--- config.mk ---
export PLATFORM = ihp-sg13g2
export DESIGN_NAME = rwt_sample_unpack
export DESIGN_NICKNAME = d
export VERILOG_FILES = /design/src/rtl/rwt_sample_unpack.sv
export SDC_FILE = /design/constraint.sdc
export NUM_CORES = 1
export LEC_CHECK = 0
export BUFFER_PORTS_ARGS = -buffer_cell sg13g2_buf_4
export CORE_ASPECT_RATIO = 1.2
export CORE_MARGIN = 20
export CORE_UTILIZATION = 51
export DETAILED_ROUTE_END_ITERATION = 12
export PLACE_DENSITY = 0.79
export RECOVER_POWER = 50
export SETUP_SLACK_MARGIN = 0.5
export SYNTH_ARGS = -nofsm -noshare
export SYNTH_HDL_FRONTEND = slang
export SYNTH_SLANG_ARGS = --single-unit
export TNS_END_PERCENT = 5
--- constraint.sdc ---
create_clock -name clk -period 3.92 [get_ports clk]
set_clock_uncertainty 0.2 [all_clocks]
set_input_delay 0.98 -clock clk [delete_from_list [all_inputs] [get_ports clk]]
set_output_delay 0.98 -clock clk [all_outputs]
set_load 0.02 [all_outputs]
--- src/rtl/rwt_sample_unpack.sv ---
`default_nettype none
//==============================================================================
//  Module   : rwt_sample_unpack
//  Purpose  : Transmit-path inverse of the sample packer. Accepts 64-bit
//             beats holding two packed 32-bit samples (first in [63:32],
//             second in [31:0]) and re-spreads them onto the two-channel
//             slot layout (ch0 = [31:0], ch1 = [63:32]) according to the
//             channel enables captured when each beat is accepted.
//
//  Modes (captured per beat at input acceptance):
//             BOTH : both channels on  -> word passes through as one beat
//             ONE0 : ch0 only          -> two beats, samples in ch0 slot
//             ONE1 : ch1 only          -> two beats, samples in ch1 slot
//             NONE : no channel on     -> word accepted and discarded
//
//  Build option:
//             RWT_SAMPLE_UNPACK_DUP_EN  defined   : in single-channel modes
//                                                   the idle slot carries a
//                                                   copy of the live sample
//                                       undefined : idle slot is 32'd0
//
//  Parameters:
//             UWIDTH        width of the user sideband (passed through)
//
//  Ports:
//             clk           clock
//             aresetn       synchronous, active-low reset
//             enables       {ch1_q, ch1_i, ch0_q, ch0_i}
//             s_axi_*       packed input stream (valid/ready/data/user/last)
//             m_axi_*       slot-aligned output stream
//                           (valid/ready/data/enables/user/last)
//
//  Revision : 1.0  initial release
//==============================================================================

module rwt_sample_unpack #(
    parameter int UWIDTH = 1
) (
    input  logic              clk,
    input  logic              aresetn,
    input  logic [3:0]        enables,

    output logic              s_axi_ready,
    input  logic              s_axi_valid,
    input  logic [63:0]       s_axi_data,
    input  logic [UWIDTH-1:0] s_axi_user,
    input  logic              s_axi_last,

    input  logic              m_axi_ready,
    output logic              m_axi_valid,
    output logic [63:0]       m_axi_data,
    output logic [3:0]        m_axi_enables,
    output logic [UWIDTH-1:0] m_axi_user,
    output logic              m_axi_last
);

    //--------------------------------------------------------------------------
    // State encoding
    //   EMPTY : nothing held
    //   FULL  : BOTH-mode word held, emitted as a single beat
    //   HI    : single-channel word held, emitting its first sample ([63:32])
    //   LO    : single-channel word held, emitting its second sample ([31:0])
    //--------------------------------------------------------------------------
    typedef enum logic [1:0] {
        ST_EMPTY = 2'd0,
        ST_FULL  = 2'd1,
        ST_HI    = 2'd2,
        ST_LO    = 2'd3
    } state_t;

    state_t            state;
    state_t            state_nxt;
    state_t            accept_state;

    // Holding register
    logic [63:0]       held_data;
    logic [UWIDTH-1:0] held_user;
    logic              held_last;
    logic              held_ch1;      // single-channel target: 1 = ch1, 0 = ch0

    logic              ch0_on;
    logic              ch1_on;
    logic              accept;
    logic              load;
    logic              drain_ok;      // current beat is leaving this cycle and
                                      // the holding register frees up behind it

    logic [31:0]       live_sample;
    logic [31:0]       idle_slot;

    //--------------------------------------------------------------------------
    // Input-side handshake
    //--------------------------------------------------------------------------
    assign ch0_on = |enables[1:0];
    assign ch1_on = |enables[3:2];

    // HI never frees the register: the second half still has to go out.
    assign drain_ok = ((state == ST_FULL) || (state == ST_LO)) && m_axi_ready;

    // Ready depends only on state, downstream ready and reset -- never on
    // s_axi_valid -- so no combinational valid->ready loop can form upstream.
    assign s_axi_ready = aresetn && ((state == ST_EMPTY) || drain_ok);

    assign accept = s_axi_valid && s_axi_ready;

    // A NONE-mode word is consumed but never stored, so the held contents
    // only change for words that will actually produce output.
    assign load   = accept && (ch0_on || ch1_on);

    //--------------------------------------------------------------------------
    // Next state
    //--------------------------------------------------------------------------
    always_comb begin
        accept_state = ST_EMPTY;
        if (ch0_on && ch1_on) begin
            accept_state = ST_FULL;
        end else if (ch0_on || ch1_on) begin
            accept_state = ST_HI;
        end
    end

    always_comb begin
        state_nxt = state;
        case (state)
            ST_EMPTY: begin
                if (accept) begin
                    state_nxt = accept_state;
                end
            end
            ST_FULL, ST_LO: begin
                // Back-to-back reload when a new word is taken in the same
                // cycle the current beat drains.
                if (m_axi_ready) begin
                    state_nxt = accept ? accept_state : ST_EMPTY;
                end
            end
            ST_HI: begin
                if (m_axi_ready) begin
                    state_nxt = ST_LO;
                end
            end
            default: begin
                state_nxt = ST_EMPTY;
            end
        endcase
    end

    //--------------------------------------------------------------------------
    // State and holding register
    //--------------------------------------------------------------------------
    always_ff @(posedge clk) begin
        if (!aresetn) begin
            state <= ST_EMPTY;
        end else begin
            state <= state_nxt;
        end
    end

    always_ff @(posedge clk) begin
        if (!aresetn) begin
            held_data <= 64'd0;
            held_user <= '0;
            held_last <= 1'b0;
            held_ch1  <= 1'b0;
        end else if (load) begin
            held_data <= s_axi_data;
            held_user <= s_axi_user;
            held_last <= s_axi_last;
            // Only meaningful for single-channel words; ignored in FULL.
            held_ch1  <= ch1_on && !ch0_on;
        end
    end

    //--------------------------------------------------------------------------
    // Output decode
    //   Outputs are a pure function of the state and the holding register,
    //   so they stay stable while the beat is stalled by m_axi_ready.
    //--------------------------------------------------------------------------
    assign live_sample = (state == ST_LO) ? held_data[31:0] : held_data[63:32];

`ifdef RWT_SAMPLE_UNPACK_DUP_EN
    assign idle_slot = live_sample;
`else
    assign idle_slot = 32'd0;
`endif

    always_comb begin
        m_axi_valid   = 1'b0;
        m_axi_data    = 64'd0;
        m_axi_enables = 4'd0;
        m_axi_user    = '0;
        m_axi_last    = 1'b0;
        case (state)
            ST_FULL: begin
                m_axi_valid   = 1'b1;
                m_axi_data    = held_data;
                m_axi_enables = 4'b1111;
                m_axi_user    = held_user;
                m_axi_last    = held_last;
            end
            ST_HI, ST_LO: begin
                m_axi_valid = 1'b1;
                m_axi_user  = held_user;
                // End-of-packet belongs to the second half only.
                m_axi_last  = (state == ST_LO) && held_last;
                if (held_ch1) begin
                    m_axi_data    = {live_sample, idle_slot};
                    m_axi_enables = 4'b1100;
                end else begin
                    m_axi_data    = {idle_slot, live_sample};
                    m_axi_enables = 4'b0011;
                end
            end
            default: begin
                m_axi_valid = 1'b0;
            end
        endcase
    end

endmodule

`default_nettype wire

Word level (Yosys, flattened, before mapping)
Index checks and enable logic that the tools add are counted.
- flip-flop bits (word level): 69
- output and inout bits: 72
- logic and storage cells: 44
- equal/unequal tests: 6
- mux-type cells: 15
- reduce and logical (&&, ||, !) cells: 18
- operators with widths (kind ; number):
    $pmux W64 S2 ; 1
    $mux W64 ; 1
    $mux W32 ; 1
    $mux W2 ; 6
    $pmux W4 S2 ; 1
    $reduce_or A2 Y1 ; 4
    $logic_and A1 B1 Y1 ; 7
    $ne A2 B2 Y1 const B ; 3
    $pmux W2 S3 ; 1
    $eq A2 B2 Y1 const B ; 2
    $mux W4 ; 1
    $logic_or A1 B1 Y1 ; 3
    $reduce_and A3 Y1 ; 1
    $reduce_or A3 Y1 ; 1
    $eq A2 B1 Y1 const B ; 1
    $logic_not A2 Y1 ; 1
    $mux W1 ; 2
    $pmux W1 S2 ; 1
    $logic_not A1 Y1 ; 1

Depth between registers and ports, before layout
Gate-level depths: netlist of the first run.
- depth in word-level cells: 9
- gate-level depth with buffers: 9

Worst setup path before layout of the first run
No wires, ideal clock.
- path type: in2out
- start: input aresetn
- end: output s_axi_ready
- data arrival time: 1589 ps
- data required time: 2740 ps
- slack: 1151 ps
- stages: 5
- buffers on the path: 3
- cell sequence: buf_1 > buf_2 > buf_1 > inv_1 > a21oi_1
- cells in the longest elaborated chain, start to end: 1
- ends and longest elaborated chain (element ; RTL line ; text):
    start: declaration ; 40 ; input logic aresetn,
    $logic_and A1 B1 Y1 ; 102 ; assign s_axi_ready = aresetn && ((state == ST_EMPTY) || drain_ok);
    end: declaration ; 43 ; output logic s_axi_ready,
Every way passes these cells.

Final worst setup path of the first run
- start: register state[1]
- end: output m_axi_data[21]
- cells in the longest elaborated chain, start to end: 4
- ends and longest elaborated chain (element ; RTL line ; text):
    start: declaration ; 71 ; state_t state;
    start signal: assignment ; 155 ; state <= state_nxt;
    $eq A2 B2 Y1 ; 179, 193 ;
    $mux W32 ; 179 ; assign live_sample = (state == ST_LO) ? held_data[31:0] : held_data[63:32];
    $mux W64 ; 206 ; if (held_ch1) begin
    $pmux W64 S2 (*) ; 193 ; case (state)
    end: declaration ; 51 ; output logic [63:0] m_axi_data,
Every way passes the cells marked *; elsewhere a longest branch is shown, timed or not.

==> results of run 1 <==
## logic make-up (layout without fill, tap and decap cells)
group                     count (synthesis)  after routing  synth area share
other                                     1             69          0.000921
muxes                                     1              1           0.00230
xor gates and xnor gates                  1              1           0.00184
DFF                                      69             69             0.429
AOI/OAI and AO/OA                       176            176             0.215
buffers and inverters                    57            242            0.0977
and+or+nand+nor                         250            250             0.253
## placed cells by master, fill, tap and decap left out, types with 2 or more instances in the layout
master | synthesis | layout
a21o_1 | 10 | 10
a21oi_1 | 12 | 12
a22oi_1 | 31 | 31
and2_1 | 2 | 2
buf_1 | 32 | 74
buf_4 | 1 | 138
buf_8 | 14 | 16
dfrbpq_1 | 69 | 69
inv_1 | 2 | 13
nand2_1 | 174 | 184
nand2_2 | 20 | 10
nand2b_1 | 40 | 40
nand3_1 | 2 | 2
nand3b_1 | 2 | 2
nor2_1 | 3 | 3
nor2b_1 | 4 | 4
o21ai_1 | 122 | 122
or2_1 | 2 | 2
tiehi | 1 | 69
## state kept, by name, summed over array words and instances (netlist names)
register   cells
held_data     64
state          2
held_ch1       1
held_last      1
held_user      1
## critical path, cell delays in order (launching register included)
cell      delay [ns]
dfrbpq_1        0.23
nor2b_1         0.23
buf_1           0.20
buf_1           0.21
buf_1           0.23
a22oi_1         0.11
o21ai_1         0.14
buf_4           0.14
## report_power, final
group	internal [W]	total [W]	switching [W]
Clock	0.000315	0.000522	0.000206
Combinational	0.000117	0.000266	0.000149
Sequential	0.00103	0.00106	0.0000298
Total	0.00146	0.00185	0.000385
## area by class of cell
| class | instances | area (um^2) | area share |
|---|---|---|---|
| clock buffers | 17 | 392 | 0.0371 |
| clock inverters | 11 | 59.9 | 0.00567 |
| inverters | 2 | 10.9 | 0.00103 |
| multi-input cells | 428 | 3690 | 0.349 |
| flip-flops and latches | 69 | 3380 | 0.320 |
| tie cells | 69 | 501 | 0.0474 |
| repair buffers | 212 | 2540 | 0.240 |
## per-stage QoR
step,total power [W],instances,instance area (um^2)
finish,0.00185,808,10600
global route,0.00191,808,10600
CTS,0.00186,808,10700
detailed placement,0.00134,780,10200
global placement,0.00133,780,10200
floorplan,0.00123,623,8370
## routing by layer
metal,GRT usage,up-vias,share of wire
Metal1,-,2338,-
Metal2,0.272,1945,0.56
Metal3,0.132,132,0.39
Metal4,0.00306,0,0.046
Metal5,0,-,0
## worst max-delay path by stage
stage                                 to  slack [ns]  depth (start not counted)         from
after CTS                 m_axi_data[21]        0.93                          7     state[1]
final                     m_axi_data[21]        0.92                          7     state[1]
after detailed placement   held_data[51]        1.08                          8  m_axi_ready
after global routing      m_axi_data[21]        0.78                          7     state[1]
after global placement     held_data[49]        1.16                          8  m_axi_ready
after floorplan              s_axi_ready        1.15                          5      aresetn
==> flow_summary.ini, run 1 <==
[floorplan]
rows = 35
start_util = 0.526
nWellTaps = 0
dieArea_um2 = 27000
die_width_um = 153
core_area_um2 = 15000
io_pins = 146
die_y_um = 176

[clock_tree]
post_cts_resized = 0
cts-root-buf = buf_4
cts.clk_slew.worst_paths_ns = 0.03
cts-buffers-inserted = 17
clk_path_buf_depth = 2
hold_buffers = 0
cts_max_level = 4
clkSinkCount = 69
cts_tree = built
clock_latency_ns = 0.33
cts_setup_buffers = 0

[sta]
finalSetupTns_ns = 0
tightest_slew_ns = 0.593
grt_setup_unrepaired = no
setup_viol = 0
slew_viol_final = 0
max-slew-margin-rel = 0.764
hold_viol = 0
hold_slack_ns = 0.101
fin_crit_sh = 0.765
post-route-min-period_ns = 3.00
drv_fanout = 1
fmax_mhz = 333
fin_ws_ns = 0.919

[finish]
final_nets = 873
area.growth.synth_to_final_pct = 34.2
drive_gt1_frac = 0.203
diodes = 0
filler_cell_count = 751
final_util = 0.705

[detailed_routing]
wl_metal4_um = 887
dr.first_iter.drc_count = 211
finalWirelength_um = 19400
vias_per_cell = 5.46
wl_metal2_um = 10900
ant_nets = 0
route.detailed.drc = 0
num_vias = 4415
first_pass_iters = 4
wl_per_cell_um = 24.0
wl_metal3_um = 7580

[synthesis]
syn_area_per_cell_um2 = 14.2
yosysTopAreaCellShare = 0.429
synth.most_common_cell = nand2_1
yosysUniqueCellTypes = 25
yosys_register_bits = 69
yosysSeqAreaShare = 0.429
synth_area_leaders = dfrbpq_1 (43%), nand2_1 (16%), o21ai_1 (14%), nand2b_1 (4.6%), a22oi_1 (4.3%)
synth_area_um2 = 7880
synthTopCellsByCount = nand2_1 (174), o21ai_1 (122), dfrbpq_1 (69)
ys.warnings.count = 1
synth_top_area_cell = dfrbpq_1
syn-instance-count = 555
synthFlopType = dfrbpq_1

[setup_path]
path_class = reg2out
end_kind = output port
cp-start-kind = flip-flop
worstPathArrival_ns = 1.82
crit-reg2reg-launch = state[0]
rr_worst_depth = 9
rr_endpoint = held_data[51]
worstPathRequired_ns = 2.74
cp_max_fo = 8
r2r_slack_ns = 1.52

[run_status]
violations = fanout limit
status = complete, but fails checks

[place]
port_buffers = 145
hpwl_um = 15800
pre_cts_slack_ns = 1.08
gp_congestion = 0.567

[global_routing]
grt_pass1_wl_um = 29900
grt_overflow = 0
grt_pass1_vias = 4404
grt_max_degree = 17
antenna_found_initial = 0
grtUsageTotal = 0.0970

[power]
powerDensity_nw_per_um2 = 175
leakage_nw = 346
max-vdd-ir-drop_v = 0.00320

[hold_path]
holdPathStages = 2
min_from = held_last
hold_path_end = held_last
worstHoldPathType = reg2reg

[job]
cap_violations = 0
Note: power is estimated with default switching activity, not from simulation.
==> inputs of run 2 (changes only) <==
--- a/config.mk
+++ b/config.mk
@@ -8,9 +8,9 @@
 export BUFFER_PORTS_ARGS = -buffer_cell sg13g2_buf_4
 export CORE_ASPECT_RATIO = 1.2
 export CORE_MARGIN = 20
-export CORE_UTILIZATION = 51
+export CORE_UTILIZATION = 48
 export DETAILED_ROUTE_END_ITERATION = 12
-export PLACE_DENSITY = 0.79
+export PLACE_DENSITY = 0.78
 export RECOVER_POWER = 50
 export SETUP_SLACK_MARGIN = 0.5
 export SYNTH_ARGS = -nofsm -noshare
==> constraint.sdc (replaced) <==
create_clock -name clk -period 2.5 [get_ports clk]
set_clock_uncertainty 0.2 [all_clocks]
set_input_delay 0.625 -clock clk [delete_from_list [all_inputs] [get_ports clk]]
set_output_delay 0.625 -clock clk [all_outputs]
set_load 0.02 [all_outputs]
==> run 2 against run 1 <==
Net effect: the run still ends with fanout limit unresolved; largest power group unchanged; critical path type unchanged; first-iteration DRC count is 36% higher; non-clock buffer count is 20 higher; global-route usage is 0.20 points lower; sequential share of layout area is 1.0 points lower; highest routed layer unchanged.
==> flow_summary.ini, run 2 (same netlist as run 1, synthesis figures left out) <==
[sta]
setup_viol = 0
finalSetupTns_ns = 0
drv_fanout = 1
post-route-min-period_ns = 2.19
hold_viol = 0
grt_setup_unrepaired = yes
slew_viol_final = 0
hold_slack_ns = 0.105
fin_crit_sh = 0.876
max-slew-margin-rel = 0.917
fin_ws_ns = 0.311
fmax_mhz = 457
tightest_slew_ns = 0.208

[hold_path]
worstHoldPathType = reg2reg
holdPathStages = 2
min_from = held_data[42]
hold_path_end = held_data[42]

[finish]
largest_reg_flops = 64
final_common_cell = nand2_1
reg_top3 = held_data (64), state (2)
final_util = 0.689
final_cell_mix = nand2_1 (178), buf_4 (153), o21ai_1 (122)
drive_gt1_frac = 0.252
area.growth.synth_to_final_pct = 38.8
regMostFlops = held_data
final_nets = 893
diodes = 0

[detailed_routing]
wl_metal4_um = 996
vias_per_cell = 5.54
first_pass_iters = 5
ant_nets = 0
wl_metal3_um = 8090
wl_per_cell_um = 24.1
wl_metal2_um = 10900
route.detailed.drc = 0
dr.first_iter.drc_count = 288
num_vias = 4588
finalWirelength_um = 19900

[place]
hpwl_um = 16100
pre_cts_slack_ns = 0.426
port_buffers = 145
gp_congestion = 0.542

[setup_path]
path_cells = nor2b_2 -> buf_1 -> buf_4 -> a22oi_1 -> o21ai_1 -> buf_4
crit_top_cell = buf_4
worstPathArrival_ns = 1.36
cpMaxStageDelayCell = dfrbpq_1
worstPathRequired_ns = 1.67
crit-reg2reg-launch = state[1]
rr_endpoint = held_data[46]
cp-start-kind = flip-flop
path_class = reg2out
end_kind = output port
cp_max_fo = 8
slowest_delay_ns = 0.23
r2r_slack_ns = 0.71
rr_worst_depth = 8

[floorplan]
io_pins = 146
core_area_um2 = 15900
nWellTaps = 0
die_y_um = 180
dieArea_um2 = 28300
start_util = 0.496
die_width_um = 157
rows = 36

[power]
leakage_nw = 383
powerDensity_nw_per_um2 = 267
max-vdd-ir-drop_v = 0.00568

[run_status]
status = complete, but fails checks
violations = fanout limit

[clock_tree]
cts_tree = built
clkSinkCount = 69
cts-root-buf = buf_4
hold_buffers = 0
cts_max_level = 4
clk_path_buf_depth = 2
cts-buffers-inserted = 17
cts.clk_slew.worst_paths_ns = 0.03
clock_latency_ns = 0.33

[job]
cap_violations = 0

[global_routing]
grt_pass1_vias = 4567
grt_pass1_wl_um = 30200
grt_overflow = 0
grt_max_degree = 17
antenna_found_initial = 0
grtUsageTotal = 0.0950
run 2: cell types whose count changed in the layout (fill, tap and decap cells not counted), moves of 3 or more:
| cell | previous run | this run |
|---|---|---|
| buf_2 | 0 | 15 |
| nand2_1 | 184 | 178 |
| buf_1 | 74 | 62 |
| nand2_2 | 10 | 16 |
| buf_4 | 138 | 153 |
| buf_8 | 16 | 19 |
run 2: critical path: cells and delay by family, from the launching register on:
| kind | cells | cell delay (ns) |
|---|---|---|
| simple gates | 1 | 0.18 |
| flops | 1 | 0.23 |
| buf+inv | 3 | 0.40 |
| compound gates | 2 | 0.22 |
run 2: cell type report:
cell class	count	area (um^2)
Clock buffer	17	392
Clock inverter	11	59.9
Fill cell	817	4940
Inverter	2	10.9
Multi-Input combinational cell	428	3720
Sequential cell	69	3380
Tie cell	69	501
Timing Repair Buffer	232	2860
run 2: per-stage QoR:
stage                     area, um^2  cells  total power [W]
after floorplan                 8380    623          0.00193
after global placement         10200    784          0.00209
after detailed placement       10200    784          0.00210
after CTS                      10900    824          0.00293
after global routing           10900    828          0.00304
final                          10900    828          0.00292
run 2: worst max path at each step:
stage / cells after the start / from / end / slack (ns)
6_report: 6 / state[1] / m_axi_data[16] / 0.31
5_1_grt: 6 / state[1] / m_axi_data[16] / 0.20
4_1_cts: 7 / state[0] / m_axi_data[6] / 0.37
3_5_place_dp: 8 / m_axi_ready / held_data[18] / 0.43
3_3_place_gp: 5 / held_ch1 / m_axi_data[45] / 0.47
2_1_floorplan: 5 / aresetn / s_axi_ready / 0.54
run 2: per-layer routing:
layer / GRT usage / share of wire
Metal2: 0.253 / 0.54
Metal3: 0.138 / 0.41
Metal4: 0 / 0.050
Metal5: 0 / 0
run 2: timing repair:
action	in CTS	in global routing
setup buffers	12	4
endpoints found under the setup margin	69	69
pin swaps	2	1
gates resized for setup	38	10
run 2: report_power, final:
part | internal (W) | switching [W] | total [W]
Clock | 0.000495 | 0.000309 | 0.000804
Combinational | 0.000210 | 0.000240 | 0.000450
Sequential | 0.00161 | 0.0000520 | 0.00167
Total | 0.00232 | 0.000601 | 0.00292
==> inputs of run 3 (changes only) <==
--- a/config.mk
+++ b/config.mk
@@ -9,7 +9,9 @@
 export CORE_ASPECT_RATIO = 1.2
 export CORE_MARGIN = 20
 export CORE_UTILIZATION = 48
+export CTS_CLUSTER_SIZE = 4
 export DETAILED_ROUTE_END_ITERATION = 12
+export MAX_ROUTING_LAYER = Metal4
 export PLACE_DENSITY = 0.78
 export RECOVER_POWER = 50
 export SETUP_SLACK_MARGIN = 0.5
==> run 3 against run 2 <==
Net effect: the run still ends with fanout limit unresolved; critical path depth is 1 higher; maximum frequency is 0.27% lower; cell count is 0.12% higher; sequential share of layout area hardly changed; register-to-register slack hardly changed; non-clock buffer count is 1 higher; sequential power hardly changed; first-iteration DRC count is 5.9% higher; via count is 0.52% lower; global-route usage is 3.6 points higher; largest cell class unchanged.
==> flow_summary.ini, run 3 (same netlist as run 1, synthesis figures left out) <==
[run_status]
status = complete, but fails checks
violations = fanout limit

[finish]
drive_gt1_frac = 0.252
final_cell_mix = nand2_1 (178), buf_4 (153), o21ai_1 (122)
regMostFlops = held_data
largest_reg_flops = 64
layoutNonFillerInstCount = 829
diodes = 0
area.growth.synth_to_final_pct = 38.9
final_common_cell = nand2_1
final_nets = 894
reg_top3 = held_data (64), state (2)
stdcell_area_um2 = 10900

[clock_tree]
clkSinkCount = 69
clk_path_buf_depth = 2
cts_tree = built
hold_buffers = 0
clock_latency_ns = 0.33
cts_max_level = 4
cts-buffers-inserted = 17
cts.clk_slew.worst_paths_ns = 0.03
cts-root-buf = buf_4

[global_routing]
antenna_found_initial = 0
grtUsageTotal = 0.131
grt_max_degree = 17
grt_pass1_vias = 4597
grt_overflow = 0
grt_pass1_wl_um = 30300

[place]
port_buffers = 145
hpwl_um = 16100
dp_cells = 784
gp_congestion = 0.674
placed_cell_area_um2 = 10200

[floorplan]
dieArea_um2 = 28300
die_y_um = 180
start_util = 0.496
die_width_um = 157
nWellTaps = 0
io_pins = 146
rows = 36
core_area_um2 = 15900

[detailed_routing]
vias_per_cell = 5.51
finalWirelength_um = 20000
dr.first_iter.drc_count = 305
num_vias = 4564
first_pass_iters = 4
ant_nets = 0
wl_per_cell_um = 24.1
route.detailed.drc = 0

[sta]
slew_viol_final = 0
max-slew-margin-rel = 0.917
hold_viol = 0
hold_slack_ns = 0.105
drv_fanout = 1
fin_crit_sh = 0.878
fmax_mhz = 456
grt_setup_unrepaired = yes
post-route-min-period_ns = 2.20
tightest_slew_ns = 0.209
finalSetupTns_ns = 0
setup_viol = 0

[setup_path]
worstPathArrival_ns = 1.37
end_kind = output port
cp-start-kind = flip-flop
path_class = reg2out
worstPathRequired_ns = 1.67
cp_max_fo = 8

[power]
p_total_w = 0.00292
leakage_nw = 382
max-vdd-ir-drop_v = 0.00568
powerDensity_nw_per_um2 = 267

[job]
cap_violations = 0

[hold_path]
worstHoldPathType = reg2reg
run 3: cell types whose count changed in the layout (fill, tap and decap cells not counted):
cell / delta
buf_1: +1
run 3: worst max-delay path, cell delays in order (launching register included):
cell	delay (ns)
dfrbpq_2	0.22
buf_1	0.10
nor2b_2	0.10
buf_2	0.14
buf_4	0.13
a22oi_1	0.08
o21ai_1	0.13
buf_4	0.14
run 3: final timing paths:
path         depth (start not counted)  slack (ns)           from            end
min reg2reg                          2        0.10  held_data[42]  held_data[42]
min                                  2        0.10  held_data[42]  held_data[42]
max                                  7        0.30       state[0]  m_axi_data[6]
max reg2reg                          8        0.72       state[1]  held_data[47]
run 3: layer usage:
| layer | up-vias | routed length, um | GRT usage |
|---|---|---|---|
| Metal4 | 0 | 743 | 0 |
| Metal2 | 2050 | 11200 | 0.255 |
| Metal5 | - | 0 | - |
| Metal3 | 143 | 8100 | 0.138 |
| Metal1 | 2371 | - | - |
run 3: report_power, final:
group	switching (W)	internal (W)	total (W)
Combinational	0.000241	0.000211	0.000451
Sequential	0.0000527	0.00161	0.00167
Clock	0.000310	0.000495	0.000806
run 3: layout make-up:
type / instances / area [um^2]
fillers: 818 / 4930
flip-flops and latches: 69 / 3380
tie cells: 69 / 501
clock inverters: 11 / 59.9
multi-input cells: 428 / 3720
inverters: 2 / 10.9
repair buffers: 233 / 2870
clock buffers: 17 / 392
run 3: through the flow:
stage               worst slack, ns   util
detailed placement            0.426  0.645
finish                        0.305  0.689
global placement              0.468  0.645
CTS                           0.367  0.687
floorplan                     0.540      -
global route                  0.203  0.689
run 3: repair_timing:
item | 4_1_cts | 5_1_grt
setup buffers | 12 | 5
pin swaps | 2 | 1
gates resized for setup | 38 | 10
setup endpoints to repair | 69 | 69
